--- config.mk ---
export PLATFORM = asap7
export DESIGN_NAME = sram_confreg_responder
export DESIGN_NICKNAME = d
export VERILOG_FILES = /design/src/rtl/confreg_pkg.sv /design/src/rtl/confreg_timer.sv /design/src/rtl/sram_confreg_responder.sv
export SDC_FILE = /design/constraint.sdc
export NUM_CORES = 1
export LEC_CHECK = 0
export ABC_AREA = 1
export CAP_MARGIN = 20
export CORE_UTILIZATION = 45
export CORNER = WC
export DETAILED_ROUTE_END_ITERATION = 12
export DONT_BUFFER_PORTS = 1
export PLACE_DENSITY = 0.73
export SKIP_LAST_GASP = 1
export SYNTH_ARGS = -nofsm -noshare
export SYNTH_HDL_FRONTEND = slang
export SYNTH_SLANG_ARGS = --single-unit
--- constraint.sdc ---
# times in ps, capacitances in fF
create_clock -name clk -period 1544 [get_ports clk]
set_input_delay 308.8 -clock clk [delete_from_list [all_inputs] [get_ports clk]]
set_output_delay 308.8 -clock clk [all_outputs]
set_load 2 [all_outputs]
--- src/rtl/confreg_pkg.sv ---
// ============================================================================
// confreg_pkg : register offsets, window width and byte-merge helper
// Rev 1.0
// ============================================================================
`default_nettype none

package confreg_pkg;

  localparam int HIT_W = 16;

  localparam logic [15:0] CR0_OFF     = 16'h8000;
  localparam logic [15:0] CR1_OFF     = 16'h8004;
  localparam logic [15:0] CR2_OFF     = 16'h8008;
  localparam logic [15:0] CR3_OFF     = 16'h800C;
  localparam logic [15:0] CR4_OFF     = 16'h8010;
  localparam logic [15:0] CR5_OFF     = 16'h8014;
  localparam logic [15:0] CR6_OFF     = 16'h8018;
  localparam logic [15:0] CR7_OFF     = 16'h801C;
  localparam logic [15:0] TIMER_OFF   = 16'hE000;
  localparam logic [15:0] COMPARE_OFF = 16'hE004;
  localparam logic [15:0] LED_OFF     = 16'hF000;
  localparam logic [15:0] NUM_OFF     = 16'hF010;
  localparam logic [15:0] SWITCH_OFF  = 16'hF020;
  localparam logic [15:0] SIMU_OFF    = 16'hF030;

  function automatic logic [31:0] byte_merge(input logic [31:0] old_v,
                                             input logic [31:0] wdata,
                                             input logic [3:0]  wen);
    logic [31:0] res;
    res = old_v;
    for (int i = 0; i < 4; i++) begin
      if (wen[i]) res[i*8 +: 8] = wdata[i*8 +: 8];
    end
    return res;
  endfunction

endpackage

`default_nettype wire

--- src/rtl/confreg_timer.sv ---
// ============================================================================
// confreg_timer : free-running TIMER, COMPARE and level compare interrupt
// Rev 1.0
// ============================================================================
`default_nettype none

module confreg_timer
  import confreg_pkg::*;
(
  input  logic        clk,
  input  logic        resetn,
  input  logic        timer_we,
  input  logic        compare_we,
  input  logic [31:0] wdata,
  input  logic [3:0]  wen,
  output logic [31:0] timer,
  output logic [31:0] compare,
  output logic        timer_int
);

  logic [31:0] timer_q, timer_d;
  logic [31:0] compare_q, compare_d;
  logic        timer_int_q, timer_int_d;

  always_comb begin
    timer_d     = timer_q + 32'd1;
    compare_d   = compare_q;
    timer_int_d = timer_int_q;
    if (timer_we) timer_d = byte_merge(timer_q, wdata, wen);
    if (timer_q == compare_q && compare_q != 32'd0) timer_int_d = 1'b1;
    // A COMPARE write acknowledges the interrupt and beats a same-cycle match.
    if (compare_we) begin
      compare_d   = byte_merge(compare_q, wdata, wen);
      timer_int_d = 1'b0;
    end
  end

  always_ff @(posedge clk or negedge resetn) begin
    if (!resetn) begin
      timer_q     <= '0;
      compare_q   <= '0;
      timer_int_q <= 1'b0;
    end else begin
      timer_q     <= timer_d;
      compare_q   <= compare_d;
      timer_int_q <= timer_int_d;
    end
  end

  assign timer     = timer_q;
  assign compare   = compare_q;
  assign timer_int = timer_int_q;

endmodule

`default_nettype wire

--- src/rtl/sram_confreg_responder.sv ---
// ============================================================================
// sram_confreg_responder : data-SRAM responder serving the config window
// locally and passing every other access through to the data RAM.  Rev 1.0
// ============================================================================
`default_nettype none

module sram_confreg_responder
  import confreg_pkg::*;
#(
  parameter logic [31:0] ADDR_BASE  = 32'hBFAF_0000,
  parameter bit          SIMULATION = 1'b1
) (
  input  logic        clk,
  input  logic        resetn,
  input  logic        cpu_en,
  input  logic [3:0]  cpu_wen,
  input  logic [31:0] cpu_addr,
  input  logic [31:0] cpu_wdata,
  output logic [31:0] cpu_rdata,
  output logic        ram_en,
  output logic [3:0]  ram_wen,
  output logic [31:0] ram_addr,
  output logic [31:0] ram_wdata,
  input  logic [31:0] ram_rdata,
  input  logic [7:0]  switch,
  output logic [15:0] led,
  output logic [31:0] num_data,
  output logic        timer_int
);

  localparam logic [31:0] SIMU_VAL = SIMULATION ? 32'hFFFF_FFFF : 32'h0;

  logic        hit, rd_en, wr;
  logic [13:0] off_w;
  logic        sel_cr;
  logic [2:0]  cr_idx;
  logic [31:0] rd_val;
  logic [31:0] timer, compare;

  logic [31:0] cr_q [8];
  logic [31:0] cr_d [8];
  logic [15:0] led_q, led_d;
  logic [31:0] num_q, num_d;
  logic [7:0]  sw_meta_q, sw_meta_d;
  logic [7:0]  sw_sync_q, sw_sync_d;
  logic        hit_q, hit_d;
  logic [31:0] conf_rdata_q, conf_rdata_d;

  assign hit    = cpu_addr[31 -: HIT_W] == ADDR_BASE[31 -: HIT_W];
  assign off_w  = cpu_addr[15:2];
  assign rd_en  = cpu_en & hit;
  assign wr     = cpu_en & hit & (|cpu_wen);
  assign sel_cr = off_w[13:3] == CR0_OFF[15:5];
  assign cr_idx = off_w[2:0];

  assign ram_en    = cpu_en & ~hit;
  assign ram_wen   = cpu_wen;
  assign ram_addr  = cpu_addr;
  assign ram_wdata = cpu_wdata;

  confreg_timer u_timer (
    .clk        (clk),
    .resetn     (resetn),
    .timer_we   (wr && off_w == TIMER_OFF[15:2]),
    .compare_we (wr && off_w == COMPARE_OFF[15:2]),
    .wdata      (cpu_wdata),
    .wen        (cpu_wen),
    .timer      (timer),
    .compare    (compare),
    .timer_int  (timer_int)
  );

  always_comb begin
    for (int i = 0; i < 8; i++) begin
      cr_d[i] = cr_q[i];
      if (wr && sel_cr && cr_idx == 3'(i)) cr_d[i] = byte_merge(cr_q[i], cpu_wdata, cpu_wen);
    end

    led_d = led_q;
    if (wr && off_w == LED_OFF[15:2]) begin
      if (cpu_wen[0]) led_d[7:0]  = cpu_wdata[7:0];
      if (cpu_wen[1]) led_d[15:8] = cpu_wdata[15:8];
    end

    num_d = num_q;
    if (wr && off_w == NUM_OFF[15:2]) num_d = byte_merge(num_q, cpu_wdata, cpu_wen);

    sw_meta_d = switch;
    sw_sync_d = sw_meta_q;

    // Read mux sees pre-edge register values, so read-during-write returns old data.
    rd_val = '0;
    if (sel_cr) begin
      rd_val = cr_q[cr_idx];
    end else begin
      case (off_w)
        TIMER_OFF[15:2]:   rd_val = timer;
        COMPARE_OFF[15:2]: rd_val = compare;
        LED_OFF[15:2]:     rd_val = {16'h0, led_q};
        NUM_OFF[15:2]:     rd_val = num_q;
        SWITCH_OFF[15:2]:  rd_val = {24'h0, sw_sync_q};
        SIMU_OFF[15:2]:    rd_val = SIMU_VAL;
        default:           rd_val = '0;
      endcase
    end

    hit_d        = cpu_en ? hit : hit_q;
    conf_rdata_d = rd_en ? rd_val : conf_rdata_q;
  end

  always_ff @(posedge clk or negedge resetn) begin
    if (!resetn) begin
      for (int i = 0; i < 8; i++) cr_q[i] <= '0;
      led_q        <= '0;
      num_q        <= '0;
      sw_meta_q    <= '0;
      sw_sync_q    <= '0;
      hit_q        <= 1'b1;
      conf_rdata_q <= '0;
    end else begin
      for (int i = 0; i < 8; i++) cr_q[i] <= cr_d[i];
      led_q        <= led_d;
      num_q        <= num_d;
      sw_meta_q    <= sw_meta_d;
      sw_sync_q    <= sw_sync_d;
      hit_q        <= hit_d;
      conf_rdata_q <= conf_rdata_d;
    end
  end

  assign cpu_rdata = hit_q ? conf_rdata_q : ram_rdata;
  assign led       = led_q;
  assign num_data  = num_q;

endmodule

`default_nettype wire

==> results.ini, run 1 <==
[yosys]
ys_ff_latch = 418
synth_ff_type = DFFASRHQNx1
yosys.area.top_type = DFFASRHQNx1
ys_seq_area_share_pct = 40.57
synth_top_area_share_pct = 40.57
synthSimpleGateAreaFrac_pct = 23.95
syn_area_sq_um = 390.6
avgSynthCellArea_sq_um = 0.1369
yosysMostFrequentCell = DFFASRHQNx1
netlist_top_cells_count = DFFASRHQNx1, INVx1, NOR2x1
synth_comb_area_leader = compound AO/OA/AOI/OAI gates
synthAdderAreaFrac_pct = 0
synth_xor_area_share_pct = 0.9855
synth_compound_area_share_pct = 24.26
yosys_warnings = 1
yosysUniqueCellTypes = 42
synthArstFlopShare_pct = 100.0
syn_inst = 2852
synth.area.top_cells = DFFASRHQNx1, OAI21x1, NOR2x1

[floorplanning]
initial_core_util_pct = 45.51
std_cell_rows = 108
fp.dieH_um = 31.46
io_pins = 261
core_area_sq_um = 858.2
chipWidth_um = 31.46
die_area_sq_um = 989.7

[worst_setup_path]
worst_ep_required_time_ps = 1663
cp_max_fo = 44
cp.arrival_ps = 1013
path_class = in -> reg
end_kind = register
worstSetupStartpointType = input port

[worst_hold_path]
hp-class = reg -> reg

[clock_tree]
clockBufferDepth = 3
cts-htree-levels = 1
post_cts.repair.setup_buffers = 0
cts_tree = done
cts_resized = 0
cts.sinks = 418
postCtsHoldBufs = 0
clkTransAtPathRegs_ps = 25
cts_buffers = 24
clock_latency_ps = 141
ctsRootBufferMaster = BUFx8

[drt]
vias_per_cell = 7.964
wl_m2_mm = 3.231
vias = 26720
wl_m3_mm = 4.698
routed.top_layer = M6
drc = 0
m4_length_mm = 1.513
ant_nets = 0
drtIter0Drc = 626
routed_wl_mm = 9.633
firstDrtPassIters = 4
wl_per_cell_um = 2.871

[placed_design]
place.gp.congestion = 0.6095
numPortBuffers = 0
hpwlAfterDp_mm = 6.806
dpl.cell_count = 3311

[timing]
finalSetupViolCount = 0
tightestPinTransition_ps = 277.2
setup_tns_ps = 0
period_needed_ps = 893.7
fin_crit_sh_pct = 57.88
rsz0062_at_grt = false
fmax_mhz = 1119
maxSlewHeadroom_pct = 13.37
fin_skew_ps = 14.22
hold_violations = 0
finalMaxSlewViolations = 0

[global_routing]
grt_max_degree = 75
grt_pass1_vias = 22778
grt-ovfl-total = 0
grt_pass1_wl_mm = 14.11
track_usage_pct = 11.41

[run]
cap_violations = 0

[power]
ir_worst_vdd_mv = 0.6043
power.leakage_uw = 4.112
power_density_mw_per_mm2 = 936.3

[status]
outcome = finished clean

[cells_and_area]
drive_above_1_share_pct = 9.630
diodes = 0
nets = 3177
final_cells = 3355
area_growth_pct = 4.681

[cell type report]
| cell class | count | area, sq um |
|---|---|---|
| clock buffers | 36 | 8.850 |
| clock inverters | 8 | 0.6707 |
| fillers | 4319 | 449.3 |
| inverters | 421 | 18.79 |
| multi-input cells | 1745 | 192.2 |
| flip-flops and latches | 418 | 158.5 |
| well taps | 271 | 7.902 |
| tie cells | 418 | 18.28 |
| repair buffers | 38 | 3.747 |
[logic make-up after synthesis]
| group | Yosys count |
|---|---|
| AND/OR/NAND/NOR | 895 |
| AO/OA/AOI/OAI | 826 |
| buffers and inverters | 688 |
| flip-flops | 418 |
| XOR/XNOR | 24 |
| other | 1 |
[flip-flops by register name (all words and copies together) (netlist names)]
name,flops
conf_rdata_q,32
hit_q,1
u_timer.timer_int,1
sw_meta_q,8
num_data,32
cr_q,256
u_timer.compare,32
sw_sync_q,8
led,16
u_timer.timer,32
[worst max-delay path, stage by stage]
cell	delay, ps
INVx4	98
AND4x2	94
INVx3	27
NAND2x2	36
NOR2x2	56
NAND2x2	97
BUFx2	120
INVx4	52
NAND2x2	58
OAI21x1	26
[metal layers]
| layer | GRT usage [%] | up-vias |
|---|---|---|
| M7 | 0 | - |
| M5 | 1.494 | 6 |
| M2 | 27.68 | 15155 |
| M4 | 3.647 | 246 |
| M1 | - | 9175 |
| M3 | 22.99 | 2138 |
| M6 | 0.006228 | 0 |
[stage by stage]
| step | total power [uW] | cell area, sq um | util [%] | setup WS (ps) | hold slack (ps) |
|---|---|---|---|---|---|
| final | 382.8 | 408.9 | 47.64 | 650.3 | 60.20 |
| after global routing | 392.4 | 408.9 | 47.64 | 652.0 | 64.12 |
| after detailed placement | 202.3 | 399.3 | 46.53 | 555.1 | 68.07 |
| after global placement | 202.3 | 399.3 | 46.53 | 568.5 | 67.63 |
| after CTS | 383.1 | 408.9 | 47.64 | 696.1 | 61.17 |
| after floorplan | 206.8 | 408.8 | - | 803.0 | 67.23 |
[path summary, 6_finish.rpt]
check / depth (start not counted) / endpoint / startpoint / slack (ps)
setup reg to reg: 9 / u_timer.timer[28] / u_timer.timer[0] / 971
min in group asynchronous: 1 / cr_q[13] / resetn / 168
hold / removal: 1 / sw_sync_q[1] / sw_meta_q[1] / 60
max in group asynchronous: 3 / cr_q[244] / resetn / 1012
hold reg to reg: 1 / sw_sync_q[1] / sw_meta_q[1] / 60
setup / recovery: 10 / cr_q[194] / cpu_wen[0] / 650
[where the power goes]
group	total, uW	switching (uW)	internal (uW)
Combinational	32.0	24.0	5.06
Sequential	167	0.212	166
Clock	184	88.9	94.9
Total	383	113	266
[placed cells by master (no fill, tap or decap), types with 5 or more instances in the layout]
| cell type | count |
|---|---|
| INVx1 | 410 |
| INVx3 | 5 |
| NAND2x1 | 216 |
| NAND3x1 | 140 |
| XNOR2x2 | 16 |
| AO221x1 | 17 |
| AND3x1 | 24 |
| AO22x1 | 54 |
| AND2x2 | 42 |
| INVx4 | 9 |
| XOR2x2 | 8 |
| AO21x1 | 174 |
| NAND2x2 | 13 |
| AOI22x1 | 50 |
| NOR3x1 | 8 |
| BUFx16f | 22 |
| NAND3x2 | 7 |
| OAI21x1 | 333 |
| TIEHIx1 | 418 |
| BUFx5 | 10 |
| OR2x2 | 6 |
| AND4x1 | 22 |
| AOI211x1 | 12 |
| NOR2x2 | 14 |
| DFFASRHQNx1 | 418 |
| NOR2x1 | 361 |
| AOI21x1 | 56 |
| BUFx2 | 30 |
| OR3x1 | 32 |
| OA21x2 | 82 |
| NOR3x2 | 5 |
| BUFx8 | 5 |
| OAI22x1 | 39 |
No activity file was read; power rests on OpenSTA's default activity.
==> run 2: changes to the inputs <==
==> constraint.sdc (replaced) <==
# times in ps, capacitances in fF
create_clock -name clk -period 840 [get_ports clk]
set_input_delay 168 -clock clk [delete_from_list [all_inputs] [get_ports clk]]
set_output_delay 168 -clock clk [all_outputs]
set_load 2 [all_outputs]
==> run 2 against run 1 <==
  * Total power up 86%
  * Clock skew up 0.96 ps
  * Sequential share of layout area down 0.24 points
  * Non-clock buffer count up 25
  * Worst setup slack worse by 430 ps
  * Clock-buffer cell count unchanged
  * Cell count up 0.72%
  * Largest power group unchanged
==> results.ini, run 2 (synthesized netlist as in run 1, its figures left out) <==
[status]
outcome = finished clean

[worst_setup_path]
path_class = reg -> out
worstSetupStartpointType = register
end_kind = output pin
slowest_stage = BUFx2
critPathMaxStageDelay_ps = 106  ; -14 ps
worst_ep_required_time_ps = 672  ; -991 ps
cp_max_fo = 31  ; -30%
crit_chain = BUFx2 > NOR2x1 > AO21x1
cp.arrival_ps = 449  ; -563 ps

[timing]
fmax_mhz = 1620
rsz0062_at_grt = false
fin_crit_sh_pct = 73.47
finalSetupViolCount = 0  ; unchanged
tightestPinTransition_ps = 274.2  ; -3.010 ps
period_needed_ps = 617.1
setup_tns_ps = 0  ; unchanged
finalMaxSlewViolations = 0  ; unchanged
fin_skew_ps = 15.18  ; +0.9565 ps
setup_ws_ps = 222.9  ; -427.5 ps
maxSlewHeadroom_pct = 14.31  ; +0.94 points
hold_violations = 0  ; unchanged

[drt]
ant_nets = 0  ; unchanged
vias_per_cell = 7.941  ; -0.29%
wl_per_cell_um = 2.907  ; +1.2%
routed_wl_mm = 9.823  ; +2.0%
vias = 26833  ; +0.42%
firstDrtPassIters = 5  ; +1
drc = 0  ; unchanged
drtIter0Drc = 644  ; +2.9%

[global_routing]
grt_util_m2_pct = 27.19  ; -0.49 points
grt_pass1_vias = 23091  ; +1.4%
track_usage_pct = 11.64  ; +0.24 points
use_m4_pct = 4.276  ; +0.63 points
use_m3_pct = 23.81  ; +0.83 points
grt-ovfl-total = 0  ; unchanged
grt_pass1_wl_mm = 14.36  ; +1.7%
gr-max-usage-layer = M2
grt_max_degree = 69  ; -8.0%

[cells_and_area]
area_growth_pct = 5.331
diodes = 0  ; unchanged
fin_area_sq_um = 411.4  ; +0.62%
drive_above_1_share_pct = 10.33  ; +0.70 points
nets = 3202  ; +0.79%
final_cells = 3379  ; +0.72%
regMostFlops = cr_q
largest_reg_flops = 256  ; unchanged
most-common-layout-cells = DFFASRHQNx1, TIEHIx1, INVx1

[clock_tree]
cts-htree-levels = 1  ; unchanged
cts.sinks = 418  ; unchanged
clock_latency_ps = 141  ; about the same
cts_tree = done
cts_buffers = 24  ; unchanged
clockBufferDepth = 3  ; unchanged
clkTransAtPathRegs_ps = 24  ; about the same
post_cts.repair.setup_buffers = 0  ; unchanged
ctsRootBufferMaster = BUFx8

[power]
power_uw = 710.8  ; +86%
ir_worst_vdd_mv = 1.213  ; +100%
power.leakage_uw = 4.175  ; +1.5%
power_density_mw_per_mm2 = 1728  ; +85%

[floorplanning]
chipWidth_um = 31.46  ; unchanged
initial_core_util_pct = 45.51  ; unchanged
std_cell_rows = 108  ; unchanged
fp.dieH_um = 31.46  ; unchanged
die_area_sq_um = 989.7  ; unchanged
io_pins = 261  ; unchanged
core_area_sq_um = 858.2  ; unchanged

[placed_design]
numPortBuffers = 0  ; unchanged
dpl.cell_count = 3328  ; +0.51%
hpwlAfterDp_mm = 7.001  ; +2.9%
place_ws_ps = 144.3  ; -410.8 ps
place.gp.congestion = 0.6274  ; +2.9%
place_area_sq_um = 401.0  ; +0.41%

[run]
cap_violations = 0  ; unchanged

[worst_hold_path]
hp-class = in -> reg

run 2: per-layer routing:
metal  part of all wire (%)  vias to the layer above  wire length [um]
M1                        -                     9221                 -
M2                       33                    15137              3207
M3                       49                     2228              4847
M4                       16                      239              1569
M5                      2.0                        8               199
M6                        0                        0                 0
M7                        0                        -                 0
run 2: layout make-up:
type / instances / area [sq um]
multi-input combinational: 1745 / 192.2
fill: 4357 / 446.8
clock inverter: 7 / 0.5686
tie: 418 / 18.28
clock buffer: 36 / 9.287
inverter: 421 / 18.79
sequential: 418 / 158.5
timing repair buffer: 63 / 5.949
tap: 271 / 7.902
run 2: repair_timing:
action | 4_1_cts | 5_1_grt
gates resized for setup | 0 | 0
hold buffers | 8 | 0
endpoints found under the hold margin | 8 | 0
run 2: worst max-delay path: cells and delay by family, from the launching register on:
| family | cells | cell delay [ps] |
|---|---|---|
| buffers and inverters | 1 | 106 |
| DFF | 1 | 88 |
| and+or+nand+nor | 1 | 52 |
| AOI/OAI and AO/OA | 1 | 51 |
run 2: metrics by stage:
stage               utilization (%)  hold slack, ps
floorplan                         -           67.23
global placement              46.72           67.93
detailed placement            46.72           68.10
CTS                           47.94           10.11
global route                  47.94           6.481
finish                        47.94           15.35
run 2: path summary, 6_finish.rpt:
check                                          to        startpoint  slack [ps]  cells past startpoint
worst max-delay path                cpu_rdata[30]             hit_q         223                      3
worst min-delay path                        hit_q            cpu_en          15                      1
worst max register to register  u_timer.timer[26]  u_timer.timer[0]         272                      8
worst min register to register       sw_sync_q[6]      sw_meta_q[6]          63                      1
max in group asynchronous                   hit_q            resetn         596                      2
min in group asynchronous                cr_q[14]            resetn          26                      1
run 2: report_power, final:
group / internal (uW) / switching (uW) / leakage [uW]
registers: 305 / 0.402 / 0.946
logic: 10.1 / 44.0 / 3.02
clock network: 184 / 164 / 0.206
==> run 3: changes to the inputs <==
--- a/config.mk
+++ b/config.mk
@@ -5,7 +5,7 @@
 export SDC_FILE = /design/constraint.sdc
 export NUM_CORES = 1
 export LEC_CHECK = 0
-export ABC_AREA = 1
+export ABC_AREA = 0
 export CAP_MARGIN = 20
 export CORE_UTILIZATION = 45
 export CORNER = WC
==> constraint.sdc (replaced) <==
# times in ps, capacitances in fF
create_clock -name clk -period 570 [get_ports clk]
set_input_delay 114 -clock clk [delete_from_list [all_inputs] [get_ports clk]]
set_output_delay 114 -clock clk [all_outputs]
set_load 2 [all_outputs]
==> run 3 against run 2 <==
  * Non-clock buffer count increased by 149
  * Flip-flop and latch count did not move
  * Wire length down 11%
  * Sequential share of layout area up 4.7 points
  * Clock-buffer cell count shrank 5
  * Die area fell by 13%
  * Via count is 9.7% lower
==> results.ini, run 3 <==
[worst_setup_path]
worstSetupStartpointType = register
path_class = reg -> out
end_kind = output pin
cp_max_fo = 63  ; +100%
worst_ep_required_time_ps = 456  ; -216 ps
reg2reg_from = u_timer.timer[0]
cp.arrival_ps = 430  ; -19 ps
startpoint = hit_q

[yosys]
synth_compound_area_share_pct = 25.57  ; +1.3 points
synth.area.top_cells = DFFASRHQNx1, OA21x2, NAND2x1
ys_seq_area_share_pct = 47.33  ; +6.8 points
yosys_warnings = 1  ; unchanged
ys_ff_latch = 418  ; unchanged
synth_ff_type = DFFASRHQNx1
synth_xor_area_share_pct = 1.006  ; +0.021 points
synthAdderAreaFrac_pct = 0  ; unchanged
syn_area_sq_um = 334.8  ; -14%
yosys.area.top_type = DFFASRHQNx1
synth_comb_area_leader = compound AO/OA/AOI/OAI gates
syn_inst = 2264  ; -21%
avgSynthCellArea_sq_um = 0.1479  ; +8.0%
synthSimpleGateAreaFrac_pct = 17.87  ; -6.1 points
netlist_top_cells_count = DFFASRHQNx1, NAND2x1, OA21x2
yosysUniqueCellTypes = 37  ; -12%
synth_top_area_share_pct = 47.33  ; +6.8 points
synthArstFlopShare_pct = 100.0  ; unchanged
yosysMostFrequentCell = DFFASRHQNx1

[floorplanning]
io_pins = 261  ; unchanged
chipWidth_um = 29.27  ; -6.9%
fp.dieH_um = 29.27  ; -6.9%
die_area_sq_um = 857.0  ; -13%
core_area_sq_um = 734.8  ; -14%
std_cell_rows = 100  ; -7.4%
initial_core_util_pct = 45.56  ; about the same

[drt]
vias = 24243  ; -9.7%
ant_nets = 0  ; unchanged
vias_per_cell = 8.351  ; +5.2%
firstDrtPassIters = 4  ; -1
routed_wl_mm = 8.696  ; -11%
wl_per_cell_um = 2.996  ; +3.0%
drc = 0  ; unchanged
drtIter0Drc = 750  ; +16%

[placed_design]
dpl.cell_count = 2803  ; -16%
hpwlAfterDp_mm = 5.994  ; -14%
place.gp.congestion = 0.6258  ; -0.26%
place_ws_ps = -1.966  ; -146.2 ps
numPortBuffers = 0  ; unchanged
place_area_sq_um = 353.6  ; -12%

[timing]
finalSetupViolCount = 0  ; unchanged
setup_ws_ps = 26.12  ; -196.8 ps
rsz0062_at_grt = false
fin_crit_sh_pct = 95.42
tightestPinTransition_ps = 206.4  ; -67.80 ps
maxSlewHeadroom_pct = 35.50  ; +21 points
fmax_mhz = 1839
fin_skew_ps = 13.98  ; -1.197 ps
period_needed_ps = 543.9
hold_violations = 0  ; unchanged
finalMaxSlewViolations = 0  ; unchanged

[cells_and_area]
final_cells = 2903  ; -14%
area_growth_pct = 9.564
nets = 2749  ; -14%
largest_reg_flops = 256  ; unchanged
n_fill_cell = 3440  ; -21%
fin_area_sq_um = 366.8  ; -11%
regMostFlops = cr_q
diodes = 0  ; unchanged
most-common-layout-cells = DFFASRHQNx1, TIEHIx1, NAND2x1
drive_above_1_share_pct = 34.09  ; +24 points

[global_routing]
grt_pass1_wl_mm = 12.81  ; -11%
track_usage_pct = 11.76  ; +0.12 points
grt_pass1_vias = 21046  ; -8.9%
grt_max_degree = 94  ; +36%
grt-ovfl-total = 0  ; unchanged

[power]
ir_worst_vdd_mv = 4.140  ; +240%
power.leakage_uw = 4.379  ; +4.9%
power_density_mw_per_mm2 = 3077  ; +78%

[clock_tree]
clockBufferDepth = 3  ; unchanged
cts.sinks = 418  ; unchanged
clock_latency_ps = 137  ; -4 ps
ctsRootBufferMaster = BUFx8
clkTransAtPathRegs_ps = 24  ; about the same
cts_tree = done
post_cts.repair.setup_buffers = 0  ; unchanged
cts-htree-levels = 1  ; unchanged
cts_buffers = 23  ; -4.2%

[worst_hold_path]
hp-class = in -> reg
hp-start = cpu_wdata[10]

[run]
cap_violations = 0  ; unchanged

[status]
outcome = finished clean

run 3: changes by cell type after synthesis, moves of 31 or more:
cell     change
AO21x1      -38
AO22x1      -49
AOI21x1     -45
INVx1      -295
NAND2x1    +127
NAND3x1    -137
NOR2x1     -305
OA211x2     +95
OA21x2     +258
OA22x2      +63
OAI21x1    -327
OR3x1       +31
OR4x1       +47
run 3: timing repair:
item | CTS | global route
hold buffers | 57 | 4
endpoints found under the setup margin | 0 | 1
hold endpoints to repair | 442 | 4
resized for setup | 0 | 1
run 3: routing by layer:
metal	routed length [um]	global-route usage (%)
M6	8	0.007163
M2	2774	27.95
M3	4296	24.19
M4	1411	3.733
M5	205	1.765
M7	0	0
run 3: path summary, 6_finish.rpt:
check | slack [ps] | end | depth (start not counted)
setup reg to reg | 31 | u_timer.timer[22] | 7
setup / recovery | 26 | cpu_rdata[0] | 4
hold reg to reg | 63 | sw_sync_q[5] | 1
min in group asynchronous | 8 | cr_q[62] | 2
max in group asynchronous | 324 | cr_q[157] | 3
hold / removal | 6 | u_timer.timer[10] | 3
run 3: critical path, cell delays in order (launching register included):
cell and delay (ps):
DFFASRHQNx1 88, BUFx6f 81, INVx1 50, NAND2x1 30
OA21x2 41
run 3: logic make-up (layout without fill, tap and decap cells):
group                     Yosys count  count (layout)
buffers and inverters             397             368
DFF                               418             418
xor gates and xnor gates           21              21
AOI/OAI and AO/OA                 766             766
and+or+nand+nor                   661             661
other                               1             418
run 3: cell type report:
class	count	area, sq um	area share, %
clock buffer	31	7.990	2.178
multi-input combinational	1448	148.8	40.57
inverter	117	5.161	1.407
tie	418	18.28	4.985
clock inverter	8	0.6707	0.1829
sequential	418	158.5	43.20
tap	251	7.319	1.996
timing repair buffer	212	20.08	5.474
run 3: per-stage QoR:
step | total power (uW) | hold WS (ps) | util (%) | TNS, ps
detailed placement | 656.1 | 68.57 | 48.13 | -7.208
global route | 1153 | 1.009 | 49.91 | 0
floorplan | 657.7 | 67.23 | - | -0.1626
finish | 1128 | 6.227 | 49.91 | 0
global placement | 655.9 | 70.01 | 48.13 | 0
CTS | 1128 | 0.3625 | 49.87 | 0
run 3: power breakdown:
part           switching (uW)  internal, uW  total [uW]
logic                    60.5          24.0        87.4
registers               0.772           572         574
clock network             233           234         467
total                     294           830        1130
